### src/rtl/piso_serializer_if.sv
// piso_serializer_if: handshake and serial-output bundle for piso_serializer.
//   din        parallel word offered by upstream
//   din_valid  upstream has a word on din
//   din_ready  serializer can take a word this cycle
//   sout       serial data bit towards the shift chain
//   sout_valid sout carries a real data bit
//   frame      first bit of a word is on sout
//   busy       serializer is shifting a word
// master: upstream / observer side; slave: the serializer itself.
interface piso_serializer_if #(
  parameter int unsigned WIDTH = 8
);
  logic [WIDTH-1:0] din;
  logic             din_valid;
  logic             din_ready;
  logic             sout;
  logic             sout_valid;
  logic             frame;
  logic             busy;

  modport master (
    output din, din_valid,
    input  din_ready, sout, sout_valid, frame, busy
  );

  modport slave (
    input  din, din_valid,
    output din_ready, sout, sout_valid, frame, busy
  );
endinterface

### src/rtl/piso_serializer.sv
// piso_serializer: parallel-in serial-out converter feeding a serial shift chain.
// Takes a WIDTH-bit word on a valid/ready handshake and emits one bit per clock,
// MSB or LSB first. Back-to-back words stream with no idle bit; frame marks bit 0.
// Ports:
//   clk      rising-edge system clock
//   reset_n  asynchronous active-low reset
//   bus      slave side of piso_serializer_if (din, din_valid, din_ready,
//            sout, sout_valid, frame, busy)
module piso_serializer #(
  parameter int unsigned WIDTH     = 8,
  parameter bit          MSB_FIRST = 1'b1
) (
  input  logic            clk,
  input  logic            reset_n,
  piso_serializer_if.slave bus
);

  localparam int unsigned CntW = (WIDTH > 1) ? $clog2(WIDTH) : 1;
  localparam logic [CntW-1:0] CntLast = CntW'(WIDTH - 1);

  typedef enum logic [0:0] {StIdle, StShift} state_e;

  state_e           state_q, state_d;
  logic [WIDTH-1:0] shreg_q, shreg_d;
  logic [CntW-1:0]  cnt_q, cnt_d;
  logic             frame_q, frame_d;

  logic last_bit;
  logic accept;

  assign last_bit      = (state_q == StShift) && (cnt_q == CntLast);
  // Ready on the last bit lets the next word load with no gap cycle.
  assign bus.din_ready = (state_q == StIdle) || last_bit;
  assign accept        = bus.din_valid && bus.din_ready;

  always_comb begin
    state_d = state_q;
    shreg_d = shreg_q;
    cnt_d   = cnt_q;
    frame_d = 1'b0;
    if (accept) begin
      state_d = StShift;
      shreg_d = bus.din;
      cnt_d   = '0;
      frame_d = 1'b1;
    end else if (state_q == StShift) begin
      if (last_bit) begin
        state_d = StIdle;
        shreg_d = '0;
        cnt_d   = '0;
      end else begin
        // Move the next bit toward the output end, zero-filling behind it.
        if (MSB_FIRST) begin
          shreg_d = {shreg_q[WIDTH-2:0], 1'b0};
        end else begin
          shreg_d = {1'b0, shreg_q[WIDTH-1:1]};
        end
        cnt_d = cnt_q + 1'b1;
      end
    end
  end

  always_ff @(posedge clk or negedge reset_n) begin
    if (!reset_n) begin
      state_q <= StIdle;
      shreg_q <= '0;
      cnt_q   <= '0;
      frame_q <= 1'b0;
    end else begin
      state_q <= state_d;
      shreg_q <= shreg_d;
      cnt_q   <= cnt_d;
      frame_q <= frame_d;
    end
  end

  // All serial outputs come straight from flops; the register is zero in idle.
  assign bus.sout       = MSB_FIRST ? shreg_q[WIDTH-1] : shreg_q[0];
  assign bus.sout_valid = (state_q == StShift);
  assign bus.busy       = (state_q == StShift);
  assign bus.frame      = frame_q;

endmodule
### src/flat_wrapper.sv
// flat-port wrapper written by rule: the top's interface ports become plain ports
module piso_serializer_flat 
#(
  parameter int unsigned WIDTH     = 8,
  parameter bit          MSB_FIRST = 1'b1
)
  (clk, reset_n, bus_din, bus_din_valid, bus_din_ready, bus_sout, bus_sout_valid, bus_frame, bus_busy);
  piso_serializer_if #(.WIDTH(WIDTH)) bus_i ();
  input  logic clk;
  input  logic reset_n;
  input wire logic [$bits(bus_i.din)-1:0] bus_din;
  input wire logic [$bits(bus_i.din_valid)-1:0] bus_din_valid;
  output wire logic [$bits(bus_i.din_ready)-1:0] bus_din_ready;
  output wire logic [$bits(bus_i.sout)-1:0] bus_sout;
  output wire logic [$bits(bus_i.sout_valid)-1:0] bus_sout_valid;
  output wire logic [$bits(bus_i.frame)-1:0] bus_frame;
  output wire logic [$bits(bus_i.busy)-1:0] bus_busy;
  assign bus_i.din = bus_din;
  assign bus_i.din_valid = bus_din_valid;
  assign bus_din_ready = bus_i.din_ready;
  assign bus_sout = bus_i.sout;
  assign bus_sout_valid = bus_i.sout_valid;
  assign bus_frame = bus_i.frame;
  assign bus_busy = bus_i.busy;
  piso_serializer #(.WIDTH(WIDTH), .MSB_FIRST(MSB_FIRST)) u_core (.clk(clk), .reset_n(reset_n), .bus(bus_i));
endmodule
### config.mk
export PLATFORM = ihp-sg13g2
export DESIGN_NAME = piso_serializer_flat
export DESIGN_NICKNAME = d
export VERILOG_FILES = /design/src/rtl/piso_serializer_if.sv /design/src/rtl/piso_serializer.sv /design/src/flat_wrapper.sv
export SDC_FILE = /design/constraint.sdc
export NUM_CORES = 1
export LEC_CHECK = 0
export ABC_AREA = 1
export BUFFER_PORTS_ARGS = -buffer_cell sg13g2_buf_4
export CAP_MARGIN = 15
export CORE_AREA = 20 20 83 86
export DETAILED_ROUTE_END_ITERATION = 10
export DIE_AREA = 0 0 103 106
export GPL_ROUTABILITY_DRIVEN = 0
export PLACE_DENSITY = 0.58
export SLEW_MARGIN = 10
export SYNTH_ARGS = -nofsm -noshare
export SYNTH_HDL_FRONTEND = slang
export SYNTH_SLANG_ARGS = --single-unit
### constraint.sdc
create_clock -name clk -period 0.8 [get_ports clk]
set_input_delay 0.16 -clock clk [delete_from_list [all_inputs] [get_ports clk]]
set_output_delay 0.16 -clock clk [all_outputs]
set_load 0.01 [all_outputs]
# Yosys cells after proc, flatten, opt, wreduce, memory -nomap -nowiden
# Index checks and enable logic that the tools add are counted.
[classes]
n_addsub = 1
n_mux = 10
bitwise_logic = 1
reduce_logical = 4
eq_ne = 1
[op_table]
columns = ["operator", "count"]
rows = [
  ["8-bit two-way mux", 3],
  ["3-bit two-way mux", 3],
  ["1-bit two-way mux", 4],
  ["3-bit by 1-bit adder with 3-bit output, second input constant", 1],
  ["3-bit == test, second input constant", 1],
  ["1-bit logical AND", 2],
  ["2-bit nonzero test", 1],
  ["1-bit logical OR", 1],
  ["1-bit inverter", 1],
]
[word_totals]
input_bits = 11
reg_bits = 13
elab_cells = 21

# Logic depth before layout (Yosys ltp)
# Gate-level depths: netlist (run 1).
[depth]
word_depth = 5
ltp_mapped = 7
ltp_nobuf = 6

# Least setup slack after synthesis (run 1)
# Ideal clock, no wire load.
[synth_path]
path_kind = "register -> register"
start = "reg u_core.state_q, in the netlist u_core.bus.busy"
end = "reg u_core.cnt_q[0]"
setup_time_ps = 121
n_path_buf = 1
slack_ps = 1
arrival_ps = 677
path_stages_with_launch = 6
required_ps = 679
cell_sequence = "dfrbpq_1 buf_16 nor2_2 inv_4 nand2_1 nor2b_1"
[synth_between]
elab_chain_len = 4
[synth_rtl]
columns = ["item", "line_no", "text"]
rows = [
  ["start: declaration", "piso_serializer.sv:23", "state_e state_q, state_d;"],
  ["start signal: assignment", "piso_serializer.sv:65", "state_q <= StIdle;"],
  ["start signal: assignment", "piso_serializer.sv:70", "state_q <= state_d;"],
  ["1-bit logical AND or 1-bit inverter (tied branches)", "piso_serializer.sv:31, piso_serializer.sv:33", ""],
  ["3-bit two-way mux or 1-bit logical OR (tied branches)", "piso_serializer.sv:47, piso_serializer.sv:33", ""],
  ["3-bit two-way mux or 1-bit logical AND (tied branches)", "piso_serializer.sv:46, piso_serializer.sv:34", ""],
  ["3-bit two-way mux or 2-bit nonzero test (tied branches)", "-", ""],
  ["end signal: assignment", "piso_serializer.sv:72", "cnt_q <= cnt_d;"],
  ["end: declaration", "piso_serializer.sv:25", "logic [CntW-1:0] cnt_q, cnt_d;"],
]
# Several ways; a longest one is shown, not always the timed one. The select of a mux whose other input is x is not followed.
# A chain may end at the register's enable or synchronous reset.

# Worst setup path in the final report (run 1)
[layout_path]
start = "reg u_core.cnt_q[1]"
end = "reg u_core.shreg_q[7]"
[layout_between]
elab_chain_len = 5
[layout_rtl]
columns = ["item", "line_no", "text"]
rows = [
  ["3-bit == test (*)", "piso_serializer.sv:31", "assign last_bit = (state_q == StShift) && (cnt_q == CntLast);"],
  ["1-bit logical AND (*)", "piso_serializer.sv:31", ""],
  ["8-bit two-way mux or 1-bit logical OR (tied branches)", "piso_serializer.sv:47, piso_serializer.sv:33", ""],
  ["8-bit two-way mux or 1-bit logical AND (tied branches)", "piso_serializer.sv:46, piso_serializer.sv:34", ""],
  ["8-bit two-way mux or 2-bit nonzero test (tied branches)", "-", ""],
  ["end signal: assignment", "piso_serializer.sv:71", "shreg_q <= shreg_d;"],
  ["end: declaration", "piso_serializer.sv:24", "logic [WIDTH-1:0] shreg_q, shreg_d;"],
]
# Every way passes the cells marked *; elsewhere a longest branch is shown, timed or not. The select of a mux whose other input is x is not followed.

==> results of run 1 <==
==> flip-flops by register name (all words and copies together) (netlist names) <==
signal and flops:
u_core.bus.busy 1, u_core.bus.frame 1, u_core.cnt_q 3, u_core.shreg_q 8
==> cell usage in the layout, fill, tap and decap left out, types with 2 or more instances in the layout <==
master           Yosys  layout
sg13g2_nor2b_1      15      14
sg13g2_nand2b_1      8       8
sg13g2_buf_4         1      15
sg13g2_a22oi_1       2       2
sg13g2_nand2_1      12      12
sg13g2_dfrbpq_1     13      12
sg13g2_nand2_2       2       2
sg13g2_buf_2         0       9
sg13g2_nand3_1       8       8
sg13g2_inv_1         4       5
sg13g2_buf_1         1       9
sg13g2_nor2_1        7       7
==> logic make-up after synthesis <==
| group | count (synthesis) | share of synthesized area, % |
|---|---|---|
| and+or+nand+nor | 53 | 36.78 |
| AOI/OAI and AO/OA | 4 | 3.244 |
| buffers and inverters | 8 | 8.125 |
| DFF | 13 | 51.85 |
==> power breakdown <==
group	switching, µW	internal [µW]	total [µW]
registers	80.4	1240	1320
logic	390	498	889
clock network	134	79.4	214
total	605	1820	2420
==> timing repair <==
item	4_1_cts	5_1_grt
pin swaps	1	2
resized for setup	4	2
setup endpoints to repair	3	12
setup buffers	3	2
==> final cells by class <==
cell class | count | share of cell area (%)
Clock inverter | 1 | 0.3488
Timing Repair Buffer | 31 | 23.14
Clock buffer | 3 | 1.744
Inverter | 5 | 2.093
Multi-Input combinational cell | 57 | 31.74
Sequential cell | 13 | 40.93
==> path summary, 6_finish.rpt <==
kind                              startpoint           endpoint  slack [ns]  cells after the start
max in group asynchronous            reset_n   u_core.bus.frame        0.42                      2
max                          u_core.cnt_q[1]  u_core.shreg_q[7]       -0.05                      8
min reg2reg                u_core.shreg_q[0]  u_core.shreg_q[0]        0.32                      2
min in group asynchronous            reset_n  u_core.shreg_q[4]        0.20                      1
max reg2reg                  u_core.cnt_q[1]  u_core.shreg_q[7]       -0.05                      8
min                               bus_din[0]  u_core.shreg_q[0]        0.15                      3
==> worst max-delay path, cell delays in order, from the launching register on <==
cell and delay [ns]:
sg13g2_dfrbpq_1 0.20, sg13g2_nand3_1 0.11, sg13g2_nand2_2 0.05, sg13g2_buf_1 0.08, sg13g2_nand2_2 0.05, sg13g2_buf_2 0.10
sg13g2_nor2b_1 0.07, sg13g2_nor2_1 0.04, sg13g2_nor2b_1 0.04
==> stage by stage <==
step | cells | utilization, % | total power [µW] | setup slack (ns)
4_1_cts | 108 | 40.82 | 2426 | -0.07103
5_1_grt | 110 | 41.35 | 2592 | -0.1489
3_3_place_gp | 101 | 38.89 | 2130 | 0.01483
3_5_place_dp | 101 | 38.89 | 2141 | -0.004372
2_1_floorplan | 78 | - | 1886 | 0.001382
6_report | 110 | 41.35 | 2424 | -0.04993
==> metal layers <==
layer   GRT usage (%)  up-vias  wire, µm
Metal2          6.897      224      1129
Metal4              0        0         0
Metal1              -      317         -
Metal5              0        -         0
Metal3          5.332        0      1023
==> impl_summary.log, run 1 <==
INFO  metric tightest_slew = about 0.12 ns
INFO  metric largest_net_degree_at_the_start_of_global_routing = 9
INFO  metric clkLatencyLatePin = 0.17 ns
INFO  metric p_leak = roughly 0.15 µW
INFO  metric max_freq = about 1200 MHz
INFO  metric max_cap_violations = 0
INFO  metric syn_avg_cell_area = 15.75 µm²
INFO  metric dieArea = about 11000 µm²
INFO  metric drc = 0
INFO  metric num-fill-cells = 247
INFO  metric grt_setup_unrepaired = true
INFO  metric final_max_slew_viol_count = 0
INFO  metric vias_per_cell = 4.918
INFO  metric critical_path_arrival = slightly above 0.9 ns
INFO  metric ios = 16
INFO  metric synthToLayoutAreaGrowth = 27.03%
INFO  metric grt_overflow_total = 0
INFO  metric drt-initial-drc-count = 34
INFO  metric violated_checks = setup timing
INFO  metric n_tap_cell = 0
INFO  metric number_of_levels_the_h_tree_was_split_into = 1
INFO  metric yosysTopAreaCell = sg13g2_dfrbpq_1
INFO  metric port-buffer-count = 15
INFO  metric core_area = roughly 3800 µm²
INFO  metric global_route.usage.total = 3.005%
INFO  metric setup.worst_path.end_class = flop
INFO  metric post_route_cell_area = 1560 µm²
INFO  metric std_cell_rows = 16
INFO  metric fanout_violations = 0
INFO  metric antenna-diode-count = 0
INFO  metric cts.clk_slew.worst_paths = 0.08 ns
INFO  metric library_cell_with_the_highest_instance_count_after_synthesis = sg13g2_nor2b_1
INFO  metric synth_net_count = a little under 90
INFO  metric synth_area = around 1200 µm²
INFO  metric synth_cells = between 70 and 80
INFO  metric area_fraction_of_the_dominant_cell_type_after_synthesis = around half
INFO  metric power_per_cell_area = 1554 nW/µm²
INFO  metric final_net_count = between 100 and 150
INFO  metric min_setup_slack_post_route = -0.04993 ns
INFO  metric setup_viol = 8
INFO  metric cts_buffers = 3
INFO  metric hpwl = about 1700 µm
INFO  metric first_global_vias = 625
INFO  metric initial_antenna_violation_count = 0
INFO  metric critPathMaxFanout = 5
INFO  metric timing.setup.tns = -0.3402 ns
INFO  metric ir_drop_worst_case_vdd = 8.575 mV
INFO  metric post_route_cells_drive_above_1_share = 28.18%
INFO  metric cts_buffer_depth = 2
INFO  metric hold_viol = 0
INFO  metric clock_sink_count = 13
INFO  metric post-route-period-util = 106.2%
INFO  metric final_period_minus_worst_setup_slack = about 0.85 ns
INFO  metric netlist_top_cells_count = sg13g2_nor2b_1 (15), sg13g2_dfrbpq_1 (13), sg13g2_nand2_1 (12)
INFO  metric detailed_place.area = 1468 µm²
INFO  metric skew = a little under 0.005 ns
INFO  metric synth-seq-area-share = roughly half
INFO  metric totalWireLength = 2153 µm
INFO  metric yosys_most_used_dff = sg13g2_dfrbpq_1
INFO  metric timing.hold.worst.class = input port to flop
INFO  metric timing_worst_setup_path_type = flop to flop
INFO  metric chip_height = 106 µm
INFO  metric wire_length_of_the_first_global_routing_pass = ~3600 µm
INFO  metric area.sequential = approximately 640 µm²
INFO  metric multiInputGateArea = 495.3 µm²
INFO  metric cp.required = approximately 0.86 ns
INFO  metric ys_top_cells_by_area = sg13g2_dfrbpq_1 (52%), sg13g2_nor2b_1 (11%), sg13g2_nand2_1 (7.1%)
INFO  metric dr_total_vias = between 500 and 600
INFO  metric clock_tree.root_cell = sg13g2_buf_2
INFO  metric seq_cells_post_synth = 13
INFO  metric count_of_different_cell_masters_after_synthesis = 16
INFO  metric drt_pre_antenna_iters = 3
INFO  metric die_x = around 100 µm
INFO  metric slew_headroom = between 90% and 100%
INFO  metric initial_core_util = between 30 and 40%
INFO  metric hold_buffers = 0
INFO  metric yosys_warnings = 1
INFO  metric post_drt_wl_per_cell = between 15 and 20 µm
INFO  metric critical_path.startpoint_type = flop
INFO  metric antenna_violating_nets_post_route = 0
INFO  metric outcome = complete, but fails checks
INFO  metric cts_tree = built
INFO  metric whs = about 0.15 ns
No activity file was read; power rests on OpenSTA's default activity.
==> run 2, diff against run 1 <==
Settings changed: REMOVE_ABC_BUFFERS set to 1, SKIP_CTS_REPAIR_TIMING set to 1.
==> impl_summary.log, run 2 (synthesis gave the netlist of run 1 again) <==
INFO  metric tightest_slew = roughly 0.13 ns
INFO  metric metal3_wl = 1110 µm
INFO  metric slew_headroom = a little over nine tenths
INFO  metric final_net_count = 120
INFO  metric drt-initial-drc-count = 21
INFO  metric fanout_violations = 0
INFO  metric antenna-diode-count = 0
INFO  metric critical_path.startpoint_type = flop
INFO  metric wl_metal4 = roughly 2 µm
INFO  metric port-buffer-count = 15
INFO  metric wire_length_of_the_first_global_routing_pass = roughly 3600 µm
INFO  metric final_period_minus_worst_setup_slack = ~0.89 ns
INFO  metric dieArea = 10920 µm²
INFO  metric drt_pre_antenna_iters = 3
INFO  metric min_setup_slack_post_route = -0.09366 ns
INFO  metric post_drt_wl_per_cell = 20.64 µm
INFO  metric netSwitchingPower = slightly above 600 µW
INFO  metric route.layer.metal2.wl = around 1100 µm
INFO  metric ir_drop_worst_case_vdd = roughly 8 mV
INFO  metric layout_common_cells = sg13g2_buf_4 (16), sg13g2_nor2b_1 (15), sg13g2_nand2_1 (12)
INFO  metric antenna_violating_nets_post_route = 0
INFO  metric cts.clk_slew.worst_paths = around 0.080 ns
INFO  metric std_cell_rows = 16
INFO  metric cts_tree = built
INFO  metric clock_sink_count = 13
INFO  metric cts_buffer_depth = 2
INFO  metric grt_setup_unrepaired = true
INFO  metric clock_tree.root_cell = sg13g2_buf_2
INFO  metric comb_power_share = between 30% and 40%
INFO  metric clkLatencyLatePin = 0.18 ns
INFO  metric critical_path_arrival = about 0.73 ns
INFO  metric number_of_levels_the_h_tree_was_split_into = 1
INFO  metric timing_worst_setup_path_type = flop to output port
INFO  metric outcome = complete, but fails checks
INFO  metric vias_per_cell = roughly 5.1
INFO  metric initial_core_util = 32.55%
INFO  metric largest_register = u_core.shreg_q
INFO  metric synthToLayoutAreaGrowth = 27.18%
INFO  metric layout_top_registers = u_core.shreg_q x8, u_core.cnt_q x3
INFO  metric n_tap_cell = 0
INFO  metric num-fill-cells = about 250
INFO  metric violated_checks = setup timing
INFO  metric critPathMaxFanout = 3
INFO  metric power_per_cell_area = 1567 nW/µm²
INFO  metric power.share.switching = ~25%
INFO  metric largest_net_degree_at_the_start_of_global_routing = 9
INFO  metric final_util = about two fifths
INFO  metric drc = 0
INFO  metric max_cap_violations = 0
INFO  metric ios = 16
INFO  metric hold_viol = 0
INFO  metric internal_power = ~1800 µW
INFO  metric core_area = approximately 3800 µm²
INFO  metric first_global_vias = just under 600
INFO  metric hpwl = approximately 1700 µm
INFO  metric global_route.usage.total = 3.015%
INFO  metric p_leak = 0.1447 µW
INFO  metric pwr-share-clk = between 9 and 10%
INFO  metric timing.hold.worst.class = input port to flop
INFO  metric setup.worst_path.end_class = output port
INFO  metric layout_commonest_cell = sg13g2_buf_4
INFO  metric skew = 0.003791 ns
INFO  metric initial_antenna_violation_count = 0
INFO  metric seqPwrFrac = approximately 54%
INFO  metric totalWireLength = 2229 µm
INFO  metric cts_buffers = 3
INFO  metric grt_overflow_total = 0
INFO  metric whs = between 0.1 and 0.15 ns
INFO  metric chip_height = 106 µm
INFO  metric dr_total_vias = roughly 560
INFO  metric max_freq = about 1100 MHz
INFO  metric largest_reg_flops = 8
INFO  metric die_x = 103 µm
INFO  metric cp.required = 0.64 ns
INFO  metric post-route-period-util = 111.7%
INFO  metric post_route_cells_drive_above_1_share = about 28%
INFO  metric setup_viol = 8
INFO  metric final_max_slew_viol_count = 0
run 2: changes by cell type in the layout (fill, tap and decap cells not counted), sizes merged:
cell / delta
buf: -2
run 2: path summary, 6_finish.rpt:
kind                       depth (start not counted)               from  slack, ns                end
setup / recovery                                   4    u_core.cnt_q[2]      -0.09      bus_din_ready
hold / removal                                     2      bus_din_valid       0.14    u_core.bus.busy
setup reg to reg                                   6    u_core.cnt_q[2]      -0.01  u_core.shreg_q[4]
hold reg to reg                                    2  u_core.shreg_q[0]       0.31  u_core.shreg_q[0]
max in group asynchronous                          2            reset_n       0.45  u_core.shreg_q[3]
min in group asynchronous                          1            reset_n       0.18    u_core.bus.busy
run 2: through the flow:
step / instance area (µm²) / worst slack [ns] / cells / TNS, ns / power (µW)
after floorplan: 1161 / -0.1024 / 75 / -0.8418 / 1794
after global routing: 1562 / -0.1284 / 108 / -0.6207 / 2586
after global placement: 1479 / 0.02625 / 102 / 0 / 2140
after detailed placement: 1479 / 0.009130 / 102 / 0 / 2154
after CTS: 1511 / -0.1365 / 106 / -0.2574 / 2369
final: 1562 / -0.09366 / 108 / -0.1431 / 2448
run 2: routing by layer:
layer   GRT usage [%]  up-vias  share of wire, %
Metal1              -      314                 -
Metal2          7.126      240                50
Metal3          5.201        2                50
Metal4              0        0             0.090
Metal5              0        -                 0
run 2: cell type report:
class | instances | area [µm²] | share of cell area (%)
inverters | 5 | 32.66 | 2.091
flip-flops and latches | 13 | 640.5 | 41.00
clock buffers | 3 | 27.22 | 1.742
clock inverters | 1 | 5.443 | 0.3484
multi-input cells | 57 | 491.7 | 31.47
repair buffers | 29 | 364.7 | 23.34
run 2: critical path, cell delays in order (launching register included):
cell and delay [ns]:
sg13g2_dfrbpq_2 0.21, sg13g2_nand3_1 0.12, sg13g2_nand2_2 0.06, sg13g2_buf_2 0.09, sg13g2_buf_8 0.07
run 2: power by group through the flow:
| stage | clock network, µW | logic [µW] | registers, µW |
|---|---|---|---|
| global route | 244 | 994 | 1350 |
| detailed placement | 0 | 805 | 1350 |
| floorplan | 0 | 437 | 1360 |
| global placement | 0 | 796 | 1340 |
| finish | 224 | 894 | 1330 |
| CTS | 232 | 813 | 1320 |
==> run 3, diff against run 2 <==
Settings changed: BUFFER_PORTS_ARGS -buffer_cell sg13g2_buf_4 to -buffer_cell sg13g2_buf_2.
==> impl_summary.log, run 3 (synthesis gave the netlist of run 1 again) <==
INFO  metric max_freq = approximately 1100 MHz
INFO  metric wl_metal4 = about 50 µm
INFO  metric critical_path.startpoint_type = flop
INFO  metric drc = 0
INFO  metric seqPwrFrac = roughly 55%
INFO  metric r2r_setup_slack = -0.03 ns
INFO  metric largest_register = u_core.shreg_q
INFO  metric grt_setup_unrepaired = true
INFO  metric layout_top_registers = u_core.shreg_q x8, u_core.cnt_q x3
INFO  metric cts_buffer_depth = 2
INFO  metric std_cell_rows = 16
INFO  metric timing.critical_path.slowest_cell_delay = around 0.21 ns
INFO  metric timing_worst_setup_path_type = flop to output port
INFO  metric clock_tree.root_cell = sg13g2_buf_2
INFO  metric dr_total_vias = 559
INFO  metric outcome = complete, but fails checks
INFO  metric die_x = 103 µm
INFO  metric netSwitchingPower = 621.6 µW
INFO  metric synthToLayoutAreaGrowth = 23.19%
INFO  metric global_route.usage.total = 2.948%
INFO  metric detailed_place.area = roughly 1400 µm²
INFO  metric ir_drop_worst_case_vdd = 4.912 mV
INFO  metric skew = roughly 0.0054 ns
INFO  metric worstReg2RegStart = u_core.cnt_q[2]
INFO  metric violated_checks = setup timing
INFO  metric setup_viol = 8
INFO  metric post_route_cells_drive_above_1_share = a little under a third
INFO  metric power.share.switching = between 20% and 30%
INFO  metric vias_per_cell = just over 5
INFO  metric largest_net_degree_at_the_start_of_global_routing = 9
INFO  metric most_common_cell_on_crit_path = sg13g2_buf_8
INFO  metric min_setup_slack_post_route = -0.09226 ns
INFO  metric initial_core_util = roughly a third
INFO  metric cp.required = 0.64 ns
INFO  metric timing.setup.tns = -0.2279 ns
INFO  metric max_cap_violations = 0
INFO  metric clock_sink_count = 13
INFO  metric slew_headroom = between 90 and 100%
INFO  metric timing.hold.worst.class = input port to flop
INFO  metric n_tap_cell = 0
INFO  metric metal3_wl = 1042 µm
INFO  metric design_power_total = roughly 2500 µW
INFO  metric setup.worst_path.end = bus_din_ready
INFO  metric crit_slowest_cell = sg13g2_dfrbpq_2
INFO  metric number_of_levels_the_h_tree_was_split_into = 1
INFO  metric hold_viol = 0
INFO  metric layout_commonest_cell = sg13g2_buf_2
INFO  metric worstPathCellList = nand3_1, nand2_2, buf_8, buf_8
INFO  metric route.layer.metal2.wl = between 1000 and 1500 µm
INFO  metric final_max_slew_viol_count = 0
INFO  metric fanout_violations = 0
INFO  metric cts_tree = built
INFO  metric cp-startpoint = u_core.cnt_q[2]
INFO  metric critPathMaxFanout = 3
INFO  metric antenna_violating_nets_post_route = 0
INFO  metric tightest_slew = 0.1184 ns
INFO  metric grt_overflow_total = 0
INFO  metric totalWireLength = ~2200 µm
INFO  metric drt_pre_antenna_iters = 4
INFO  metric power_per_cell_area = about 1600 nW/µm²
INFO  metric comb_power_share = between 30% and 40%
INFO  metric first_global_vias = ~580
INFO  metric drt-initial-drc-count = 35
INFO  metric timing.reg2reg.worst_path_depth = 7
INFO  metric port-buffer-count = 15
INFO  metric final_net_count = 120
INFO  metric critical_path_arrival = 0.73 ns
INFO  metric post_drt_wl_per_cell = between 20 and 25 µm
INFO  metric cts.clk_slew.worst_paths = 0.08 ns
INFO  metric post-route-period-util = 111.5%
INFO  metric cts_buffers = 3
INFO  metric final_period_minus_worst_setup_slack = ~0.89 ns
INFO  metric largest_reg_flops = 8
INFO  metric pwr-share-clk = 8.7%
INFO  metric hpwl = approximately 1700 µm
INFO  metric p_leak = between 0.1 and 0.15 µW
INFO  metric setup.worst_path.end_class = output port
INFO  metric layout_common_cells = sg13g2_buf_2 (20), sg13g2_nor2b_1 (14), sg13g2_nand2_1 (12)
INFO  metric timing.rr.end = u_core.shreg_q[5]
INFO  metric wire_length_of_the_first_global_routing_pass = between 3000 and 4000 µm
INFO  metric core_area = ~3800 µm²
INFO  metric ios = 16
INFO  metric clkLatencyLatePin = roughly 0.18 ns
INFO  metric dieArea = 10920 µm²
INFO  metric post_route_cell_area = between 1500 and 2000 µm²
INFO  metric internal_power = roughly 1800 µW
INFO  metric initial_antenna_violation_count = 0
INFO  metric chip_height = 106 µm
INFO  metric antenna-diode-count = 0
[run 3: cell count changes in the layout (fill, tap and decap cells not counted)]
cell | previous run | this run
sg13g2_dfrbpq_1 | 11 | 10
sg13g2_buf_8 | 2 | 3
sg13g2_nor2b_2 | 0 | 1
sg13g2_dfrbpq_2 | 2 | 3
sg13g2_nor2b_1 | 15 | 14
sg13g2_a21oi_2 | 0 | 1
sg13g2_buf_1 | 8 | 7
sg13g2_buf_4 | 16 | 2
sg13g2_buf_2 | 6 | 20
sg13g2_a21oi_1 | 1 | 0
[run 3: cell type report]
class | instances | area, µm²
fill | 252 | 2261
sequential | 13 | 642.3
multi-input combinational | 57 | 500.8
timing repair buffer | 29 | 304.8
inverter | 5 | 32.66
clock buffer | 3 | 27.22
clock inverter | 1 | 5.443
[run 3: through the flow]
step                std cells  util, %  hold WS (ns)  worst slack [ns]
CTS                       105    37.98        0.1401           -0.1242
detailed placement        101    37.12        0.2873          0.006096
global route              108    40.10        0.1359           -0.1513
finish                    108    40.10        0.1451          -0.09226
floorplan                  75        -        0.2568           -0.1024
global placement          101    37.12        0.2851           0.02882
[run 3: per-layer routing]
metal / part of all wire, % / GRT usage [%] / vias to the layer above
Metal1: - / - / 312
Metal2: 51 / 7.080 / 237
Metal3: 47 / 5.003 / 10
Metal4: 2.2 / 0 / 0
Metal5: 0 / 0 / -
[run 3: worst max-delay path: cells and delay by family (launching register included)]
kind	cells	cell delay [ns]
simple gates	2	0.20
buf+inv	2	0.14
flops	1	0.21
[run 3: power by group through the flow]
stage	combinational (µW)	sequential (µW)	clock, µW
after floorplan	437	1360	0
after global placement	727	1350	0
after detailed placement	743	1350	0
after CTS	752	1330	224
after global routing	1010	1360	242
final	902	1340	214
[run 3: worst min path at each step]
stage | start | to | slack, ns | cells past startpoint
floorplan | reset_n | u_core.bus.busy | 0.26 | 0
global placement | u_core.shreg_q[0] | u_core.shreg_q[0] | 0.29 | 2
detailed placement | u_core.shreg_q[0] | u_core.shreg_q[0] | 0.29 | 2
CTS | bus_din[0] | u_core.shreg_q[0] | 0.14 | 3
global route | bus_din_valid | u_core.bus.busy | 0.14 | 2
finish | bus_din[0] | u_core.shreg_q[0] | 0.15 | 3
